This run uses the ASAP7 PDK with modified .lib files. The gates' delay, capacitance and power values were changed, so the results differ from those of the original ASAP7. The other PDK files (.lef, .gds, wire RC) are unchanged.

===== src/rtl/fetch_queue.sv =====
// Instruction prefetch queue: issues sequential fetches to a
// 1-cycle instruction memory and buffers {pc, instr} pairs.
module fetch_queue #(
  parameter int XLEN       = 32,
  parameter int IMEM_BYTES = 128,
  parameter int QDEPTH     = 4,
  parameter logic [XLEN-1:0] RESET_PC = '0
) (
  input  logic                        clk,
  input  logic                        reset,
  input  logic                        redirect_valid,
  input  logic [XLEN-1:0]             redirect_pc,
  output logic                        imem_req,
  output logic [XLEN-1:0]             imem_addr,
  input  logic [XLEN-1:0]             imem_rdata,
  output logic                        out_valid,
  input  logic                        out_ready,
  output logic [XLEN-1:0]             out_instr,
  output logic [XLEN-1:0]             out_pc,
  output logic [$clog2(QDEPTH+1)-1:0] q_count
);

  localparam int CW = $clog2(QDEPTH + 1);
  localparam int PW = (QDEPTH > 1) ? $clog2(QDEPTH) : 1;
  localparam logic [XLEN-1:0] AMASK =
    XLEN'(IMEM_BYTES - 1) & ~XLEN'(3);

  logic [XLEN-1:0] pc;
  logic [XLEN-1:0] req_pc;
  logic            inflight;
  logic [CW-1:0]   count;
  logic [PW-1:0]   rd_ptr;
  logic [PW-1:0]   wr_ptr;
  logic [XLEN-1:0] mem_pc    [QDEPTH];
  logic [XLEN-1:0] mem_instr [QDEPTH];
  logic            pop;
  logic            push;
  logic [CW:0]     occ;

  function automatic logic [PW-1:0] nxt(input logic [PW-1:0] p);
    return (p == PW'(QDEPTH - 1)) ? '0 : p + 1'b1;
  endfunction

  assign out_valid = (count != '0);
  assign pop       = out_valid && out_ready;
  // Occupancy the queue will have once the in-flight word lands.
  assign occ       = {1'b0, count} + (CW+1)'(inflight)
                   - (CW+1)'(pop);
  assign imem_req  = !reset && !redirect_valid
                   && (occ < (CW+1)'(QDEPTH));
  assign imem_addr = pc & AMASK;
  // A response only lands if its request survived; reset and
  // redirect clear inflight, which squashes any stale word.
  assign push      = inflight && !reset && !redirect_valid;
  assign out_instr = mem_instr[rd_ptr];
  assign out_pc    = mem_pc[rd_ptr];
  assign q_count   = count;

  // Fetch PC, in-flight tracking, pointers and occupancy.
  always_ff @(posedge clk) begin
    if (reset) begin
      pc       <= RESET_PC;
      req_pc   <= '0;
      inflight <= 1'b0;
      count    <= '0;
      rd_ptr   <= '0;
      wr_ptr   <= '0;
    end else if (redirect_valid) begin
      pc       <= redirect_pc & AMASK;
      inflight <= 1'b0;
      count    <= '0;
      rd_ptr   <= '0;
      wr_ptr   <= '0;
    end else begin
      inflight <= imem_req;
      if (imem_req) begin
        req_pc <= imem_addr;
        pc     <= (pc + XLEN'(4)) & AMASK;
      end
      if (push) wr_ptr <= nxt(wr_ptr);
      if (pop)  rd_ptr <= nxt(rd_ptr);
      count <= count + CW'(push) - CW'(pop);
    end
  end

  // Queue storage; contents need no reset.
  always_ff @(posedge clk) begin
    if (push) begin
      mem_pc[wr_ptr]    <= req_pc;
      mem_instr[wr_ptr] <= imem_rdata;
    end
  end

endmodule

===== config.mk =====
export PLATFORM = asap7
export DESIGN_NAME = fetch_queue
export DESIGN_NICKNAME = d
export VERILOG_FILES = /design/src/rtl/fetch_queue.sv
export SDC_FILE = /design/constraint.sdc
export NUM_CORES = 1
export LEC_CHECK = 0
export BUFFER_PORTS_ARGS = -buffer_cell BUFx4_ASAP7_75t_R
export CAP_MARGIN = 20
export CORE_MARGIN = 1
export CORE_UTILIZATION = 35
export CORNER = TC
export DETAILED_ROUTE_END_ITERATION = 10
export GPL_ROUTABILITY_DRIVEN = 0
export SLEW_MARGIN = 40
export SYNTH_ARGS = -nofsm -noshare
export SYNTH_HDL_FRONTEND = slang
export SYNTH_SLANG_ARGS = --single-unit
export TC_NLDM_LIB_FILES = /design/modified/asap7sc7p5t_AO_RVT_TT_nldm_211120.lib /design/modified/asap7sc7p5t_INVBUF_RVT_TT_nldm_220122.lib /design/modified/asap7sc7p5t_OA_RVT_TT_nldm_211120.lib /design/modified/asap7sc7p5t_SIMPLE_RVT_TT_nldm_211120.lib /design/modified/asap7sc7p5t_SEQ_RVT_TT_nldm_220123.lib
export TNS_END_PERCENT = 10

===== constraint.sdc =====
# times in ps, capacitances in fF
create_clock -name clk -period 330 [get_ports clk]
set_input_delay 16.5 -clock clk [delete_from_list [all_inputs] [get_ports clk]]
set_output_delay 16.5 -clock clk [all_outputs]
set_load 2 [all_outputs]

===== asap7_excerpts/config.mk =====
# From asap7/config.mk (excerpt)
# The design's config.mk overrides what is set with ?=.
export DONT_USE_CELLS          = *x1p*_ASAP7* *xp*_ASAP7*
export DONT_USE_CELLS          += SDF* ICG*
export IO_PLACER_H             ?= M4
export IO_PLACER_V             ?= M5
export MIN_ROUTING_LAYER       ?= M2
export MIN_CLK_ROUTING_LAYER   ?= M4
export MAX_ROUTING_LAYER       ?= M7

===== asap7_excerpts/tech.lef =====
# From asap7/lef/asap7_tech_1x_201209.lef (excerpt)
LAYER M1
  TYPE ROUTING ;
  DIRECTION VERTICAL ;
  PITCH 0.036 ;
  WIDTH 0.018 ;
END M1
LAYER M2
  TYPE ROUTING ;
  DIRECTION HORIZONTAL ;
  WIDTH 0.018 ;
  PITCH 0.045 0.036 ;
END M2
LAYER M3
  TYPE ROUTING ;
  DIRECTION VERTICAL ;
  PITCH 0.036 ;
  WIDTH 0.018 ;
END M3
LAYER M4
  TYPE ROUTING ;
  DIRECTION HORIZONTAL ;
  PITCH 0.048 ;
  WIDTH 0.024 ;
END M4
LAYER M5
  TYPE ROUTING ;
  DIRECTION VERTICAL ;
  PITCH 0.048 ;
  WIDTH 0.024 ;
END M5
LAYER M6
  TYPE ROUTING ;
  DIRECTION HORIZONTAL ;
  PITCH 0.064 ;
  WIDTH 0.032 ;
END M6
LAYER M7
  TYPE ROUTING ;
  DIRECTION VERTICAL ;
  PITCH 0.064 ;
  WIDTH 0.032 ;
  TYPE ROUTING ;
  DIRECTION VERTICAL ;
END M7
# From asap7/lef/asap7sc7p5t_28_R_1x_220121a.lef (excerpt)
SITE asap7sc7p5t
  CLASS CORE ;
  SIZE 0.054 BY 0.270 ;
END asap7sc7p5t

===== asap7_excerpts/setRC.tcl =====
# From asap7/setRC.tcl (excerpt)
# Resistance in kohm and capacitance in fF, per um of wire. Final timing uses extracted values instead.
set_layer_rc -layer M2 -resistance 4.62311E-02 -capacitance 1.84542E-01
set_layer_rc -layer M3 -resistance 3.63251E-02 -capacitance 1.53955E-01
set_layer_rc -layer M4 -resistance 2.03083E-02 -capacitance 1.89434E-01
set_layer_rc -layer M5 -resistance 1.93005E-02 -capacitance 1.71593E-01
set_layer_rc -layer M6 -resistance 1.18619E-02 -capacitance 1.76146E-01
set_layer_rc -layer M7 -resistance 1.25311E-02 -capacitance 1.47030E-01
set_wire_rc -signal -resistance 3.23151E-02 -capacitance 1.73323E-01
set_wire_rc -clock -resistance 5.13971E-02 -capacitance 1.44549E-01

===== asap7_excerpts/modified/cells.lib =====
/* modified .lib: these are not the original PDK's values */
/* Excerpt of the modified library that the flow read. It holds, for a selection of cell families,
   the type with the most instances after synthesis of the first run. It also covers part of the
   worst setup path after layout of the first run. Some of that path's arcs have their delay table,
   with only the index points near the path's slews and loads. Where several tables fit an arc's
   edges, the slowest sets its delay; tables that set no delay on this path are left out. Further
   tables are examples, with their first few index points only. Units and nominal conditions, the
   same in each file, are given once. Everything else is left out. */
/* /design/modified/asap7sc7p5t_AO_RVT_TT_nldm_211120.lib (modified) */
library (asap7sc7p5t_AO_RVT_TT_nldm_211120) {
  delay_model : table_lookup;
  capacitive_load_unit (1,ff);
  leakage_power_unit : "1pW";
  time_unit : "1ps";
  voltage_unit : "1V";
  nom_voltage : 0.7;
  lu_table_template (delay_template_7x7_x1) {
    variable_1 : input_net_transition;
    variable_2 : total_output_net_capacitance;
  }
  power_lut_template (power_template_7x7_x1) {
    variable_1 : input_transition_time;
    variable_2 : total_output_net_capacitance;
  }
  cell (AO21x1_ASAP7_75t_R) {
    area : 0.08748;
    leakage_power () {
      value : 351.866;
    }
    pin (Y) {
      direction : output;
      function : "(A1 * A2) + (B)";
      timing () {
        related_pin : "B";
        timing_sense : positive_unate;
        timing_type : combinational;
        when : "(!A1 * A2)";
        cell_fall (delay_template_7x7_x1) {
          index_1 ("10, 20");
          index_2 ("0.72, 1.44");
          values ( \
            "24.0437, 27.3698", \
            "26.833, 30.137" \
          );
        }
      }
      internal_power () {
        related_pin : "B";
        when : "(!A1 * !A2)";
        rise_power (power_template_7x7_x1) {
          index_1 ("5, 10");
          index_2 ("0.72, 1.44");
          values ( \
            "0.116233, 0.120895", \
            "0.111449, 0.115848" \
          );
        }
      }
    }
    pin (A1) {
      direction : input;
      capacitance : 0.522663;
      rise_capacitance : 0.522663;
      fall_capacitance : 0.51463;
    }
    pin (A2) {
      direction : input;
      capacitance : 0.535819;
      rise_capacitance : 0.535819;
      fall_capacitance : 0.535433;
    }
    pin (B) {
      direction : input;
      capacitance : 0.536493;
      rise_capacitance : 0.530639;
      fall_capacitance : 0.536493;
    }
  }
}
/* /design/modified/asap7sc7p5t_INVBUF_RVT_TT_nldm_220122.lib (modified) */
library (asap7sc7p5t_INVBUF_RVT_TT_nldm_211120) {
  lu_table_template (delay_template_7x7_x1) {
    variable_1 : input_net_transition;
    variable_2 : total_output_net_capacitance;
  }
  cell (BUFx12f_ASAP7_75t_R) {
    area : 0.26244;
    pin (Y) {
      direction : output;
      function : "A";
      timing () {
        related_pin : "A";
        timing_sense : positive_unate;
        timing_type : combinational;
        cell_fall (delay_template_7x7_x1) {
          index_1 ("40, 80");
          index_2 ("5.76, 11.52, 23.04");
          values ( \
            "35.8654, 39.0324, 44.282", \
            "46.4855, 49.911, 55.3968" \
          );
        }
      }
    }
    pin (A) {
      direction : input;
      capacitance : 2.06173;
      rise_capacitance : 2.06173;
      fall_capacitance : 2.06044;
    }
  }
  cell (BUFx2_ASAP7_75t_R) {
    area : 0.0729;
    leakage_power () {
      value : 190.996;
    }
    pin (Y) {
      direction : output;
      function : "A";
    }
    pin (A) {
      direction : input;
      capacitance : 0.470166;
      rise_capacitance : 0.470166;
      fall_capacitance : 0.470122;
    }
  }
  cell (BUFx4_ASAP7_75t_R) {
    area : 0.10206;
    pin (Y) {
      direction : output;
      function : "A";
      timing () {
        related_pin : "A";
        timing_sense : positive_unate;
        timing_type : combinational;
        cell_fall (delay_template_7x7_x1) {
          index_1 ("5, 10, 20");
          index_2 ("2.88, 5.76, 11.52");
          values ( \
            "34.1046, 38.8449, 46.5648", \
            "36.2623, 40.9751, 48.6963", \
            "40.9143, 45.6433, 53.3681" \
          );
        }
      }
    }
    pin (A) {
      direction : input;
      capacitance : 0.474101;
      rise_capacitance : 0.474101;
      fall_capacitance : 0.473963;
    }
  }
  cell (BUFx6f_ASAP7_75t_R) {
    area : 0.1458;
    pin (Y) {
      direction : output;
      function : "A";
      timing () {
        related_pin : "A";
        timing_sense : positive_unate;
        timing_type : combinational;
        cell_fall (delay_template_7x7_x1) {
          index_1 ("20, 40");
          index_2 ("5.76, 11.52");
          values ( \
            "30.5226, 35.4207", \
            "38.483, 43.5513" \
          );
        }
      }
    }
    pin (A) {
      direction : input;
      capacitance : 1.05853;
      rise_capacitance : 1.05749;
      fall_capacitance : 1.05853;
    }
  }
  cell (INVx1_ASAP7_75t_R) {
    area : 0.04374;
    leakage_power () {
      value : 113.061;
    }
    pin (Y) {
      direction : output;
      function : "!A";
      timing () {
        related_pin : "A";
        timing_sense : negative_unate;
        timing_type : combinational;
        cell_rise (delay_template_7x7_x1) {
          index_1 ("5, 10, 20");
          index_2 ("0.72, 1.44");
          values ( \
            "8.35765, 11.9079", \
            "10.5262, 14.0552", \
            "14.0278, 18.475" \
          );
        }
      }
    }
    pin (A) {
      direction : input;
      capacitance : 0.588932;
      rise_capacitance : 0.588932;
      fall_capacitance : 0.588665;
    }
  }
}
/* /design/modified/asap7sc7p5t_OA_RVT_TT_nldm_211120.lib (modified) */
library (asap7sc7p5t_OA_RVT_TT_nldm_211120) {
  lu_table_template (delay_template_7x7_x1) {
    variable_1 : input_net_transition;
    variable_2 : total_output_net_capacitance;
  }
  cell (OA211x2_ASAP7_75t_R) {
    area : 0.11664;
    pin (Y) {
      direction : output;
      function : "(A1 * B * C) + (A2 * B * C)";
      timing () {
        related_pin : "A2";
        timing_sense : positive_unate;
        timing_type : combinational;
        cell_fall (delay_template_7x7_x1) {
          index_1 ("10, 20");
          index_2 ("1.44, 2.88");
          values ( \
            "35.1891, 39.4248", \
            "38.299, 42.53" \
          );
        }
      }
    }
    pin (A1) {
      direction : input;
      capacitance : 0.458806;
      rise_capacitance : 0.454136;
      fall_capacitance : 0.458806;
    }
    pin (A2) {
      direction : input;
      capacitance : 0.485894;
      rise_capacitance : 0.485652;
      fall_capacitance : 0.485894;
    }
    pin (B) {
      direction : input;
      capacitance : 0.370183;
      rise_capacitance : 0.370183;
      fall_capacitance : 0.364296;
    }
    pin (C) {
      direction : input;
      capacitance : 0.380187;
      rise_capacitance : 0.380187;
      fall_capacitance : 0.372105;
    }
  }
  cell (OA21x2_ASAP7_75t_R) {
    area : 0.10206;
    leakage_power () {
      value : 241.838;
    }
    pin (Y) {
      direction : output;
      function : "(A1 * B) + (A2 * B)";
    }
    pin (A1) {
      direction : input;
      capacitance : 0.521403;
      rise_capacitance : 0.514316;
      fall_capacitance : 0.521403;
    }
    pin (A2) {
      direction : input;
      capacitance : 0.549798;
      rise_capacitance : 0.548889;
      fall_capacitance : 0.549798;
    }
    pin (B) {
      direction : input;
      capacitance : 0.538295;
      rise_capacitance : 0.538295;
      fall_capacitance : 0.531204;
    }
  }
}
/* /design/modified/asap7sc7p5t_SIMPLE_RVT_TT_nldm_211120.lib (modified) */
library (asap7sc7p5t_SIMPLE_RVT_TT_nldm_211120) {
  lu_table_template (delay_template_7x7_x1) {
    variable_1 : input_net_transition;
    variable_2 : total_output_net_capacitance;
  }
  power_lut_template (power_template_7x7_x1) {
    variable_1 : input_transition_time;
    variable_2 : total_output_net_capacitance;
  }
  cell (AND2x2_ASAP7_75t_R) {
    area : 0.08748;
    leakage_power () {
      value : 269.615;
    }
    pin (Y) {
      direction : output;
      function : "(A * B)";
      timing () {
        related_pin : "A";
        timing_sense : positive_unate;
        timing_type : combinational;
        cell_rise (delay_template_7x7_x1) {
          index_1 ("5, 10");
          index_2 ("1.44, 2.88");
          values ( \
            "15.1086, 17.8946", \
            "16.0504, 18.828" \
          );
        }
      }
    }
    pin (A) {
      direction : input;
      capacitance : 0.425327;
      rise_capacitance : 0.425327;
      fall_capacitance : 0.413691;
    }
    pin (B) {
      direction : input;
      capacitance : 0.463163;
      rise_capacitance : 0.462902;
      fall_capacitance : 0.463163;
    }
  }
  cell (FAx1_ASAP7_75t_R) {
    area : 0.20412;
    leakage_power () {
      value : 358.599;
    }
    pin (CON) {
      direction : output;
      function : "(!A * !B) + (!A * !CI) + (!B * !CI)";
      timing () {
        related_pin : "A";
        timing_sense : negative_unate;
        timing_type : combinational;
        cell_rise (delay_template_7x7_x1) {
          index_1 ("5, 10, 20");
          index_2 ("0.72, 1.44");
          values ( \
            "17.0978, 22.1133", \
            "18.522, 23.5854", \
            "21.0704, 26.1275" \
          );
        }
      }
    }
    pin (SN) {
      direction : output;
      function : "(A * B * !CI) + (A * !B * CI) + (!A * B * CI) + (!A * !B * !CI)";
    }
    pin (A) {
      direction : input;
      capacitance : 2.101;
      rise_capacitance : 2.09678;
      fall_capacitance : 2.101;
    }
    pin (B) {
      direction : input;
      capacitance : 2.29622;
      rise_capacitance : 2.29524;
      fall_capacitance : 2.29622;
    }
    pin (CI) {
      direction : input;
      capacitance : 1.71863;
      rise_capacitance : 1.71614;
      fall_capacitance : 1.71863;
    }
  }
  cell (NAND2x1_ASAP7_75t_R) {
    area : 0.08748;
    leakage_power () {
      value : 164.224;
    }
    pin (Y) {
      direction : output;
      function : "(!A) + (!B)";
      timing () {
        related_pin : "A";
        timing_sense : negative_unate;
        timing_type : combinational;
        cell_rise (delay_template_7x7_x1) {
          index_1 ("5, 10");
          index_2 ("0.72, 1.44");
          values ( \
            "11.1035, 14.2752", \
            "12.939, 16.2148" \
          );
        }
      }
      internal_power () {
        related_pin : "B";
        rise_power (power_template_7x7_x1) {
          index_1 ("5, 10");
          index_2 ("0.72, 1.44");
          values ( \
            "0.286965, 0.29838", \
            "0.275675, 0.284619" \
          );
        }
      }
    }
    pin (A) {
      direction : input;
      capacitance : 1.01989;
      rise_capacitance : 1.01989;
      fall_capacitance : 0.98259;
    }
    pin (B) {
      direction : input;
      capacitance : 1.02004;
      rise_capacitance : 1.01851;
      fall_capacitance : 1.02004;
    }
  }
  cell (NOR2x1_ASAP7_75t_R) {
    area : 0.08748;
    leakage_power () {
      value : 134.583;
    }
    pin (Y) {
      direction : output;
      function : "(!A * !B)";
      timing () {
        related_pin : "A";
        timing_sense : negative_unate;
        timing_type : combinational;
        cell_rise (delay_template_7x7_x1) {
          index_1 ("5, 10, 20");
          index_2 ("0.72, 1.44, 2.88");
          values ( \
            "11.6802, 15.211, 22.1669", \
            "13.5724, 17.1312, 24.1233", \
            "16.5768, 20.5368, 27.5664" \
          );
        }
      }
    }
    pin (A) {
      direction : input;
      capacitance : 1.12152;
      rise_capacitance : 1.07939;
      fall_capacitance : 1.12152;
    }
    pin (B) {
      direction : input;
      capacitance : 1.13924;
      rise_capacitance : 1.13924;
      fall_capacitance : 1.13648;
    }
  }
  cell (OR3x1_ASAP7_75t_R) {
    area : 0.08748;
    leakage_power () {
      value : 291.42;
    }
    pin (Y) {
      direction : output;
      function : "(A) + (B) + (C)";
      timing () {
        related_pin : "A";
        timing_sense : positive_unate;
        timing_type : combinational;
        cell_rise (delay_template_7x7_x1) {
          index_1 ("5, 10, 20");
          index_2 ("0.72, 1.44");
          values ( \
            "13.5708, 16.6923", \
            "15.28, 18.3956", \
            "18.2125, 21.3356" \
          );
        }
      }
    }
    pin (A) {
      direction : input;
      capacitance : 0.627;
      rise_capacitance : 0.627;
      fall_capacitance : 0.624777;
    }
    pin (B) {
      direction : input;
      capacitance : 0.586246;
      rise_capacitance : 0.574248;
      fall_capacitance : 0.586246;
    }
    pin (C) {
      direction : input;
      capacitance : 0.586549;
      rise_capacitance : 0.573431;
      fall_capacitance : 0.586549;
    }
  }
  cell (TIELOx1_ASAP7_75t_R) {
    area : 0.04374;
    leakage_power () {
      value : 3.97342;
    }
    pin (L) {
      direction : output;
      function : "0";
    }
  }
  cell (XNOR2x2_ASAP7_75t_R) {
    area : 0.16038;
    leakage_power () {
      value : 402.113;
    }
    pin (Y) {
      direction : output;
      function : "(A * B) + (!A * !B)";
      timing () {
        related_pin : "A";
        timing_sense : positive_unate;
        timing_type : combinational;
        when : "B";
        cell_rise (delay_template_7x7_x1) {
          index_1 ("5, 10");
          index_2 ("1.44, 2.88");
          values ( \
            "16.0878, 18.8028", \
            "16.936, 19.6507" \
          );
        }
      }
    }
    pin (A) {
      direction : input;
      capacitance : 1.07965;
      rise_capacitance : 1.07492;
      fall_capacitance : 1.07965;
    }
    pin (B) {
      direction : input;
      capacitance : 1.04379;
      rise_capacitance : 1.04379;
      fall_capacitance : 0.927705;
    }
  }
}
/* /design/modified/asap7sc7p5t_SEQ_RVT_TT_nldm_220123.lib (modified) */
library (asap7sc7p5t_SEQ_RVT_TT_nldm_220123) {
  lu_table_template (delay_template_7x7) {
    variable_1 : input_net_transition;
    variable_2 : total_output_net_capacitance;
  }
  power_lut_template (passive_power_template_7x1) {
    variable_1 : input_transition_time;
  }
  cell (DFFHQNx1_ASAP7_75t_R) {
    area : 0.2916;
    leakage_power () {
      value : 317.037;
    }
    pin (QN) {
      direction : output;
      function : "IQN";
    }
    pin (CLK) {
      direction : input;
      capacitance : 0.422515;
      rise_capacitance : 0.422276;
      fall_capacitance : 0.422515;
      internal_power () {
        when : "(!D * !QN)";
        fall_power (passive_power_template_7x1) {
          index_1 ("5, 10, 20");
          values ( \
            "0.906662, 0.90124, 0.891919" \
          );
        }
      }
    }
    pin (D) {
      direction : input;
      capacitance : 0.497352;
      rise_capacitance : 0.497352;
      fall_capacitance : 0.494578;
    }
    ff (IQN,IQNN) {
      clocked_on : "CLK";
      next_state : "!D";
    }
  }
  cell (DFFHQNx3_ASAP7_75t_R) {
    area : 0.32076;
    pin (QN) {
      direction : output;
      function : "IQN";
      timing () {
        related_pin : "CLK";
        timing_sense : non_unate;
        timing_type : rising_edge;
        cell_fall (delay_template_7x7) {
          index_1 ("20, 40");
          index_2 ("2.88, 5.76");
          values ( \
            "100.61, 111.091", \
            "108.18, 118.66" \
          );
        }
      }
    }
    pin (CLK) {
      direction : input;
      capacitance : 0.422983;
      rise_capacitance : 0.422983;
      fall_capacitance : 0.422743;
    }
    pin (D) {
      direction : input;
      capacitance : 0.497225;
      rise_capacitance : 0.497225;
      fall_capacitance : 0.494817;
    }
    ff (IQN,IQNN) {
      clocked_on : "CLK";
      next_state : "!D";
    }
  }
}

Results with the modified .lib:
# == The excerpt's cells in the synthesized netlist of the first run ==
# synth_cell_usage
cell_type,n,area_um2
AO21x1,170,14.872
DFFHQNx1,168,48.989
INVx1,102,4.461
BUFx2,99,7.217
NAND2x1,88,7.698
AND2x2,71,6.211
NOR2x1,70,6.124
OA21x2,55,5.613
OA211x2,42,4.899
BUFx6f,9,1.312
OR3x1,9,0.787
XNOR2x2,7,1.123
BUFx12f,4,1.050
FAx1,1,0.204
TIELOx1,1,0.044
other types (20),44,5.234
all cells,940,115.838

# == Cell delays on the worst setup path of the routed design of the first run ==
# Extracted parasitics: loads include the wires, and delays are computed at the effective capacitance, not at the whole load.
# layout_path_start
kind,register to output
launch_clock_arrival_ps,107.7
# layout_arcs
cell_type,arc,edges,input_wire_delay_ps,input_transition_ps,load_fF,cell_delay_ps,t_out_ps
DFFHQNx3,CLK -> QN,rise -> fall,0.0,21.8,4.25,106.2,214.0
BUFx12f,A -> Y,fall -> fall,0.2,47.9,11.09,39.5,253.6
BUFx6f,A -> Y,fall -> fall,4.3,22.7,7.17,32.6,290.5
OA211x2,A2 -> Y,fall -> fall,0.3,17.4,0.63,35.1,325.9
AO21x1,B -> Y,fall -> fall,0.1,15.4,1.20,27.7,353.7
BUFx4,A -> Y,fall -> fall,0.2,16.7,2.15,38.2,392.0
# layout_capture
arrival_ps,392.2
required_ps,313.5
path_slack_ps,-78.7

Results with the modified .lib:
==> flow_metrics.tcl, run 1 <==
set metrics [dict create \
    status "finished, violations left" \
    violations "setup timing" \
    diodes 0 \
    timing.rr.start "inflight" \
    cts_made_buffers 17 \
    yosys.area_share.simple 0.205 \
    syn_area_per_cell_um2 0.123 \
    pre_cts_slack_ps 15.6 \
    layout_common_cells "AO21x1 (170), DFFHQNx1 (166), BUFx2 (151)" \
    async_flop_share 0 \
    synth_xor_area_frac 0.00969 \
    yosysUniqueCellTypes 35 \
    grt_max_degree 75 \
    rows 67 \
    seq_area_frac_synth 0.423 \
    synth.cell_area_um2 116 \
    worstHoldStart "redirect_pc[6]" \
    synth-seq-cells 168 \
    clk_pin_slew_ps 22 \
    synth_comb_area_leader "compound AO/OA/AOI/OAI gates" \
    layout-drive-gt1-share 0.421 \
    fin_crit_ps 409 \
    rsz0062_at_grt "true" \
    relSlewSlack 0.548 \
    overflow 0 \
    synth_compound_area_frac 0.231 \
    final_common_cell "AO21x1" \
    core_area_um2 328 \
    critPathArrivalTime_ps 392 \
    rr_endpoint "mem_instr[1][21]" \
    p_per_area_nw_per_um2 15500 \
    wirelength_mm 2.30 \
    holdCritPathClass "in2reg" \
    die_y_um 20.2 \
    crit_type "reg2out" \
    worstMarginPinSlew_ps 145 \
    htreeDepth 4 \
    power_mw 2.25 \
    yosys_warnings 1 \
    ant_nets 0 \
    fin_crit_sh 1.24 \
    dr.first_iter.drc_count 127 \
    syn2layout_area_growth_pct 25.1 \
    crit_path_start_kind "flop" \
    synth_cells 940 \
    critPathMaxFanout 8 \
    rrSetupSlack_ps 10 \
    grt_pass1_wl_mm 3.67 \
    start_util 0.353 \
    worstPathRequired_ps 314 \
    wl_per_cell_um 1.75 \
    tritoncts "done" \
    grt_pass1_vias 7896 \
    fmax_mhz 2450 \
    final-setup-viol-count 38 \
    timing.final.max_slew_violations 0 \
    route.detailed.drc 0 \
    dp_hpwl_mm 1.39 \
    cts.sinks 168 \
    pin_count 169 \
    port_buffers 87 \
    layout.nets 1235 \
    crit_end "out_instr[4]" \
    die_area_um2 408 \
    ir_worst_vdd_v 0.00464 \
    clock_latency_ps 108 \
    viasPerCell 6.23 \
    vias 8179 \
    r2r_cells 5 \
    finClkSkew_ps 6.64 \
    final-hold-violation-count 0 \
    die_w_um 20.2 \
    clock-root-buffer "BUFx4" \
    fin_hold_ws_ps 7.37 \
    finalWorstSetupSlack_ps -78.7 \
    endpoint_kind "output port" \
    synth-main-ff-cell "DFFHQNx1" \
    timing.setup.tns_ps -2739 \
    whs_path_depth 5 \
    grtUsageTotal 0.0691 \
    drv_cap 0 \
    yosys.area_share.adder 0.00176 \
    power.leakage_nw 251 \
    first_pass_iters 4 \
    clock_path_buffers 2 \
]
==> layout make-up <==
| class | instances | area [um^2] |
|---|---|---|
| clock buffers | 20 | 4.68 |
| clock inverters | 12 | 2.11 |
| fillers | 1674 | 183 |
| inverters | 103 | 4.64 |
| multi-input cells | 549 | 51.9 |
| flip-flops and latches | 168 | 49.0 |
| well taps | 134 | 3.91 |
| tie cells | 54 | 2.36 |
| repair buffers | 273 | 26.2 |
==> timing repair <==
| action | in CTS | in global routing |
|---|---|---|
| resized for setup | 58 | 20 |
| cloned | 0 | 1 |
| hold buffers | 151 | 0 |
| pin swaps | 22 | 3 |
| endpoints found under the hold margin | 144 | 0 |
| setup endpoints to repair | 38 | 42 |
| setup buffers | 4 | 1 |
==> power breakdown <==
group	total [mW]	leakage [nW]	switching [mW]	internal [mW]
logic	0.417	186	0.135	0.282
clock network	0.740	13.5	0.243	0.497
registers	1.10	51.6	0.0247	1.07
==> synthesized netlist by cell type (all sizes together) (2+ instances only) <==
master  instances  area share
AND4            3      0.0026
XNOR2           7      0.0097
INV           103       0.040
NOR3            2      0.0028
OR3            10      0.0079
NAND3           2      0.0028
OA211          42       0.042
OR2             8      0.0068
OA21           55       0.048
NAND2          88       0.066
AND2           71       0.054
AO221           4      0.0050
AND3            6      0.0045
OR4             2      0.0018
AO21          170        0.13
DFFHQN        168        0.42
NOR2           71       0.054
BUF           119       0.089
==> registers in the layout (all words and copies together) (netlist names), named ones only <==
| signal | flops |
|---|---|
| wr_ptr | 2 |
| pc | 5 |
| mem_instr | 128 |
| rd_ptr | 2 |
| mem_pc | 20 |
| inflight | 1 |
| req_pc | 5 |
| q_count | 3 |
==> worst max-delay path: stages (launching register included) <==
cell      delay, ps
DFFHQNx3        106
BUFx12f          39
BUFx6f           33
OA211x2          35
AO21x1           28
BUFx4            38
==> cells by family after synthesis <==
| family | Yosys count |
|---|---|
| compound gates | 276 |
| xor+xnor | 7 |
| fa+ha+maj | 1 |
| buf+inv | 222 |
| flops | 168 |
| other cells | 1 |
| simple gates | 265 |
==> how the worst min path moves through the flow <==
stage                     slack [ps]                to
after global placement            54         req_pc[2]
final                              7             pc[6]
after detailed placement          55         req_pc[2]
after CTS                          2             pc[6]
after global routing               3             pc[6]
after floorplan                   23  mem_instr[2][23]
==> per-layer routing <==
metal | up-vias | GRT usage | wire, um
M4 | 96 | 0.0216 | 176
M2 | 4338 | 0.163 | 984
M7 | - | 0 | 0
M3 | 376 | 0.134 | 1060
M6 | 0 | 0 | 0
M5 | 0 | 0.0188 | 77
M1 | 3369 | - | -
==> stage by stage <==
stage,area (um^2),utilization,cells
2_1_floorplan,118,-,993
3_3_place_gp,124,0.377,1124
3_5_place_dp,124,0.377,1124
4_1_cts,144,0.438,1311
5_1_grt,145,0.441,1313
6_report,145,0.441,1313
Note: power is estimated with default switching activity, not from simulation.
==> run 2, diff against run 1 <==
ABC_AREA = 1   (was not set)
BUFFER_PORTS_ARGS = -buffer_cell BUFx2_ASAP7_75t_R   (was -buffer_cell BUFx4_ASAP7_75t_R)
CORE_ASPECT_RATIO = 0.9   (was not set)
Results with the modified .lib:
==> run 2 against run 1 <==
Compared with the run above:
- final cell count decreased by 3.7%
- worst setup slack improved by 10 ps
- the flow still finishes with violations (setup timing)
- combinational power decreased by 11%
- largest power group unchanged
- final area decreased by 3.5%
- maximum frequency increased by 2.6%
- clock skew decreased by 0.065 ps
- hold slack got worse by 1.0 ps
- critical endpoint is now out_pc[2]
- clock power decreased by 11%
- sequential power about the same
- wire length decreased by 3.9%
==> flow_metrics.tcl, run 2 <==
set metrics [dict create \
    timing.setup.tns_ps -2413 \
    p_per_area_nw_per_um2 15300 \
    async_flop_share 0 \
    dp_hpwl_mm 1.35 \
    cp_top_family "buffers and inverters" \
    synthMostInstantiatedCell "AO21x1" \
    yosys_warnings 1 \
    die_y_um 19.1 \
    cpMaxStageDelayCell "DFFHQNx3" \
    synthTopCellsByArea "DFFHQNx1 (43%), AO21x1 (22%), NOR2x1 (11%)" \
    endpoint_kind "output port" \
    pin_count 169 \
    final-setup-viol-count 38 \
    holdPathEnd "mem_instr[2][19]" \
    placed_area_um2 118 \
    layout_common_cells "AO21x1 (282), BUFx2 (233), DFFHQNx1 (165)" \
    cts_made_buffers 17 \
    grt_max_degree 49 \
    synth-seq-cells 168 \
    port_buffers 87 \
    rrSetupSlack_ps 12 \
    relSlewSlack 0.670 \
    ir_worst_vdd_v 0.00530 \
    finalWorstSetupSlack_ps -68.4 \
    ant_nets 0 \
    clock-root-buffer "BUFx4" \
    yosysTopAreaCell "DFFHQNx1" \
    worstPathRequired_ps 314 \
    final_common_cell "AO21x1" \
    syn_area_per_cell_um2 0.131 \
    rsz0062_at_grt "true" \
    reg_top3 "mem_instr: 128 flops, mem_pc: 20 flops" \
    timing.rr.start "q_count[1]" \
    wirelength_mm 2.21 \
    route.detailed.drc 0 \
    pre_cts_slack_ps 26.0 \
    drv_cap 0 \
    layout-drive-gt1-share 0.332 \
    r2r_cells 8 \
    final-hold-violation-count 0 \
    top_register "mem_instr" \
    first_pass_iters 4 \
    grt_pass1_vias 7410 \
    layout.nets 1195 \
    crit_top_cell "AO21x1" \
    synth.cell_area_um2 114 \
    power.leakage_nw 236 \
    clk_pin_slew_ps 22 \
    fin_hold_ws_ps 6.37 \
    fmax_mhz 2510 \
    critPathArrivalTime_ps 382 \
    whs_path_depth 5 \
    holdCritPathClass "in2reg" \
    tritoncts "done" \
    power_mw 2.13 \
    worstMarginPinSlew_ps 106 \
    overflow 0 \
    yosysUniqueCellTypes 28 \
    worstHoldStart "imem_rdata[19]" \
    seq_area_frac_synth 0.431 \
    final_cells 1265 \
    fin_crit_ps 398 \
    crit_type "reg2out" \
    finalInstanceArea_um2 140 \
    fin_crit_sh 1.21 \
    start_util 0.353 \
    dr.first_iter.drc_count 108 \
    dp_cells 1053 \
    slowest_delay_ps 103 \
    crit_path_start_kind "flop" \
    rows 63 \
    synth-main-ff-cell "DFFHQNx1" \
    clock_latency_ps 109 \
    wl_per_cell_um 1.75 \
    rr_endpoint "pc[2]" \
    violations "setup timing" \
    finClkSkew_ps 6.57 \
    final_util 0.434 \
    viasPerCell 6.21 \
    syn2layout_area_growth_pct 22.9 \
    cts.sinks 168 \
    die_area_um2 401 \
    htreeDepth 4 \
    diodes 0 \
    synthTopCellsByCount "AO21x1 (282), DFFHQNx1 (168), NOR2x1 (142)" \
    largest_register_ffs 128 \
    die_w_um 21.0 \
    status "finished, violations left" \
    grtUsageTotal 0.0659 \
    path_buf_inv 4 \
    crit_path_cell_trace "BUFx6f -> INVx4 -> BUFx12f -> AO21x1 -> AO21x1 -> NAND2x1 -> BUFx2" \
    synth.top_cell.area_share 0.431 \
    timing.final.max_slew_violations 0 \
    critPathMaxFanout 9 \
    clock_path_buffers 2 \
    synth_cells 868 \
    vias 7854 \
    grt_pass1_wl_mm 3.43 \
    core_area_um2 322 \
]
-- run 2: changes by cell type after synthesis, moves of 9 or more --
cell and delta:
AOI21x1 +17, OA21x2 -52, NAND2x1 -44, OA211x2 -42, BUFx3 +9, BUFx12f +13
BUFx2 -19, AO21x1 +112, AND2x2 -52, NOR2x1 +72, INVx1 -77
-- run 2: worst max-delay path by stage --
stage | endpoint | slack [ps] | cells past startpoint
final | out_pc[2] | -68 | 7
after global routing | out_instr[28] | -88 | 7
after CTS | out_instr[2] | -76 | 5
after detailed placement | mem_instr[3][19] | 26 | 5
after global placement | q_count[1] | 27 | 6
after floorplan | q_count[1] | 18 | 7
-- run 2: routing by layer --
layer | global-route usage | routed length [um] | vias up | part of all wire
M1 | - | - | 3283 | -
M2 | 0.156 | 964 | 4163 | 0.44
M3 | 0.124 | 1010 | 313 | 0.46
M4 | 0.0233 | 159 | 95 | 0.072
M5 | 0.0209 | 78 | 0 | 0.035
M6 | 0 | 0 | 0 | 0
M7 | 0 | 0 | - | 0
-- run 2: cells by family after synthesis --
group                    share of synthesized area
adder cells (fa/ha/maj)                    0.00180
AO/OA/AOI/OAI                                0.258
buffers and inverters                        0.117
XOR/XNOR                                   0.00846
other                                     0.000385
AND/OR/NAND/NOR                              0.183
flip-flops                                   0.431
-- run 2: where the power goes --
part,switching [mW],internal [mW],total [mW]
combinational,0.126,0.247,0.373
clock,0.240,0.420,0.660
sequential,0.0342,1.06,1.10
total,0.400,1.73,2.13
-- run 2: tightest hold or removal path, stage by stage --
cell	delay, ps
BUFx2	19
BUFx2	23
BUFx2	23
BUFx2	29
AO21x1	25
-- run 2: cell type report --
cell class                 count  area (um^2)
clock buffer                  19         3.92
tie                           54         2.36
multi-input combinational    557         51.4
timing repair buffer         298         25.2
timing repair inverter         1       0.0875
tap                          126         3.67
sequential                   168         49.0
inverter                      29         1.49
fill                        1587          183
clock inverter                13         2.61
-- run 2: what timing repair did --
item	4_1_cts	5_1_grt
hold endpoints to repair	153	4
setup endpoints to repair	38	48
cloned	0	6
pin swaps	3	7
hold buffers	168	1
setup buffers	2	3
resized for setup	15	34
==> run 3, diff against run 2 <==
BUFFER_PORTS_ARGS = not set   (was -buffer_cell BUFx2_ASAP7_75t_R)
DONT_BUFFER_PORTS = 1   (was not set)
Results with the modified .lib:
==> run 3 against run 2 <==
Compared with the run above:
- the flow still finishes with violations (setup timing)
- largest cell class unchanged
- combinational power down 15%
- hold slack better by 3.5 ps
- sequential power about the same
- clock skew up 1.1 ps
- non-clock buffer count down 30
- first-iteration DRC count up 42%
- core utilization down 1.1 points
==> flow_metrics.tcl, run 3 (synthesis results as in run 2) <==
set metrics [dict create \
    dr.first_iter.drc_count 153 \
    p_int_mw 1.84 \
    fin_hold_ws_ps 9.83 \
    worstPathRequired_ps 314 \
    holdCritPathClass "in2reg" \
    p_switching_uw 387 \
    clock_path_buffers 2 \
    seq_area_um2 49.0 \
    drv_cap 0 \
    die_y_um 19.1 \
    grt_pass1_vias 7277 \
    diodes 0 \
    syn2layout_area_growth_pct 19.9 \
    wirelength_mm 2.22 \
    core_area_um2 322 \
    status "finished, violations left" \
    first_pass_iters 4 \
    dp_hpwl_mm 1.31 \
    fill_cells 1579 \
    crit_path_start_kind "flop" \
    layout-drive-gt1-share 0.312 \
    power_frac_seq 0.495 \
    grt_max_degree 43 \
    cp_top_family "flip-flops" \
    slowest_delay_ps 114 \
    ir_worst_vdd_v 0.00645 \
    largest_register_ffs 128 \
    finClkSkew_ps 7.68 \
    critPathArrivalTime_ps 375 \
    timing.final.max_slew_violations 0 \
    die_w_um 21.0 \
    pwr-share-clk 0.363 \
    overflow 0 \
    route.detailed.drc 0 \
    start_util 0.353 \
    die_area_um2 401 \
    htreeDepth 4 \
    worstMarginPinSlew_ps 128 \
    top_register "mem_instr" \
    multi_input_area_um2 51.3 \
    vias 7708 \
    swShare 0.174 \
    cts.sinks 168 \
    final-hold-violation-count 0 \
    viasPerCell 6.25 \
    finalWorstSetupSlack_ps -61.7 \
    crit_top_cell "AO21x1" \
    placed_area_um2 112 \
    pin_count 169 \
    port_buffers 0 \
    rsz0062_at_grt "true" \
    final_common_cell "AO21x1" \
    fmax_mhz 2550 \
    tritoncts "done" \
    cts_made_buffers 17 \
    finalInstanceArea_um2 136 \
    clock_latency_ps 111 \
    grtUsageTotal 0.0676 \
    p_per_area_nw_per_um2 16300 \
    crit_type "reg2out" \
    final-setup-viol-count 38 \
    clk_pin_slew_ps 22 \
    crit_path_cell_trace "BUFx6f -> AO21x1 -> AO21x1 -> NAND2x1" \
    critPathMaxFanout 32 \
    layout.nets 1164 \
    endpoint_kind "output port" \
    path_buf_inv 1 \
    wl_per_cell_um 1.80 \
    violations "setup timing" \
    combinationalPowerShare 0.142 \
    fin_crit_sh 1.19 \
    relSlewSlack 0.600 \
    ant_nets 0 \
    rows 63 \
    reg_top3 "mem_instr: 128 flops, mem_pc: 20 flops" \
    grt_pass1_wl_mm 3.46 \
    clock-root-buffer "BUFx4" \
    power.leakage_nw 229 \
    fin_crit_ps 392 \
    layout_common_cells "AO21x1 (282), BUFx2 (233), DFFHQNx1 (166)" \
    cpMaxStageDelayCell "DFFHQNx3" \
]
[run 3: cell count changes in the layout (fill, tap and decap cells not counted), moves of 2 or more]
| cell | delta |
|---|---|
| BUFx12f | -2 |
| BUFx24 | +4 |
| BUFx3 | -22 |
| BUFx4 | -2 |
| BUFx4f | -2 |
| BUFx6f | -2 |
| CKINVDCx5p33 | -3 |
| INVx2 | +2 |
| INVx3 | -2 |
| INVx6 | +3 |
[run 3: worst register-to-register path: cells and delay by family (launching register included)]
kind	cells	stage delay (ps)
and+or+nand+nor	3	103
DFF	1	74
AOI/OAI and AO/OA	1	26
buffers and inverters	3	105
[run 3: worst paths after layout]
check                    start               to  slack (ps)  cells past startpoint
setup / recovery          flop     out_instr[9]         -62                      4
setup reg to reg      inflight  mem_instr[3][3]          14                      7
hold / removal       out_ready         inflight          10                      7
hold reg to reg   mem_pc[3][4]     mem_pc[3][4]          65                      1
[run 3: area by class of cell]
class | instances | share of cell area
inverters | 29 | 0.0110
tie cells | 54 | 0.0173
clock buffers | 22 | 0.0407
repair buffers | 268 | 0.159
flip-flops and latches | 168 | 0.360
clock inverters | 9 | 0.00834
multi-input cells | 557 | 0.377
well taps | 126 | 0.0269
[run 3: routing by layer]
layer  global-route usage  wire length (um)  vias up  part of all wire
M7                      0                 0        -                 0
M6                      0                 0        0                 0
M5                 0.0203                76        0             0.034
M4                 0.0281               188      101             0.085
M3                  0.129               999      351              0.45
M2                  0.154               956     4036              0.43
M1                      -                 -     3220                 -
[run 3: timing repair]
action	4_1_cts	5_1_grt
endpoints found under the setup margin	38	43
hold endpoints to repair	162	36
setup buffers	2	0
resized for setup	14	4
hold buffers	201	33
pin swaps	11	0
[run 3: power by group through the flow]
stage | Clock, mW | Combinational [mW] | Sequential, mW
floorplan | 0 | 0.251 | 1.13
CTS | 0.815 | 0.309 | 1.10
global placement | 0 | 0.247 | 1.14
finish | 0.807 | 0.317 | 1.10
global route | 0.835 | 0.331 | 1.10
detailed placement | 0 | 0.248 | 1.14
[run 3: per-stage QoR]
stage	setup slack (ps)	cells	utilization	total power, mW	setup TNS [ps]
after global routing	-75.2	1233	0.423	2.27	-2578
final	-61.7	1233	0.423	2.22	-1952
after floorplan	18.3	921	-	1.39	0
after global placement	33.8	966	0.347	1.39	0
after detailed placement	32.4	966	0.347	1.39	0
after CTS	-61.8	1200	0.415	2.22	-2101
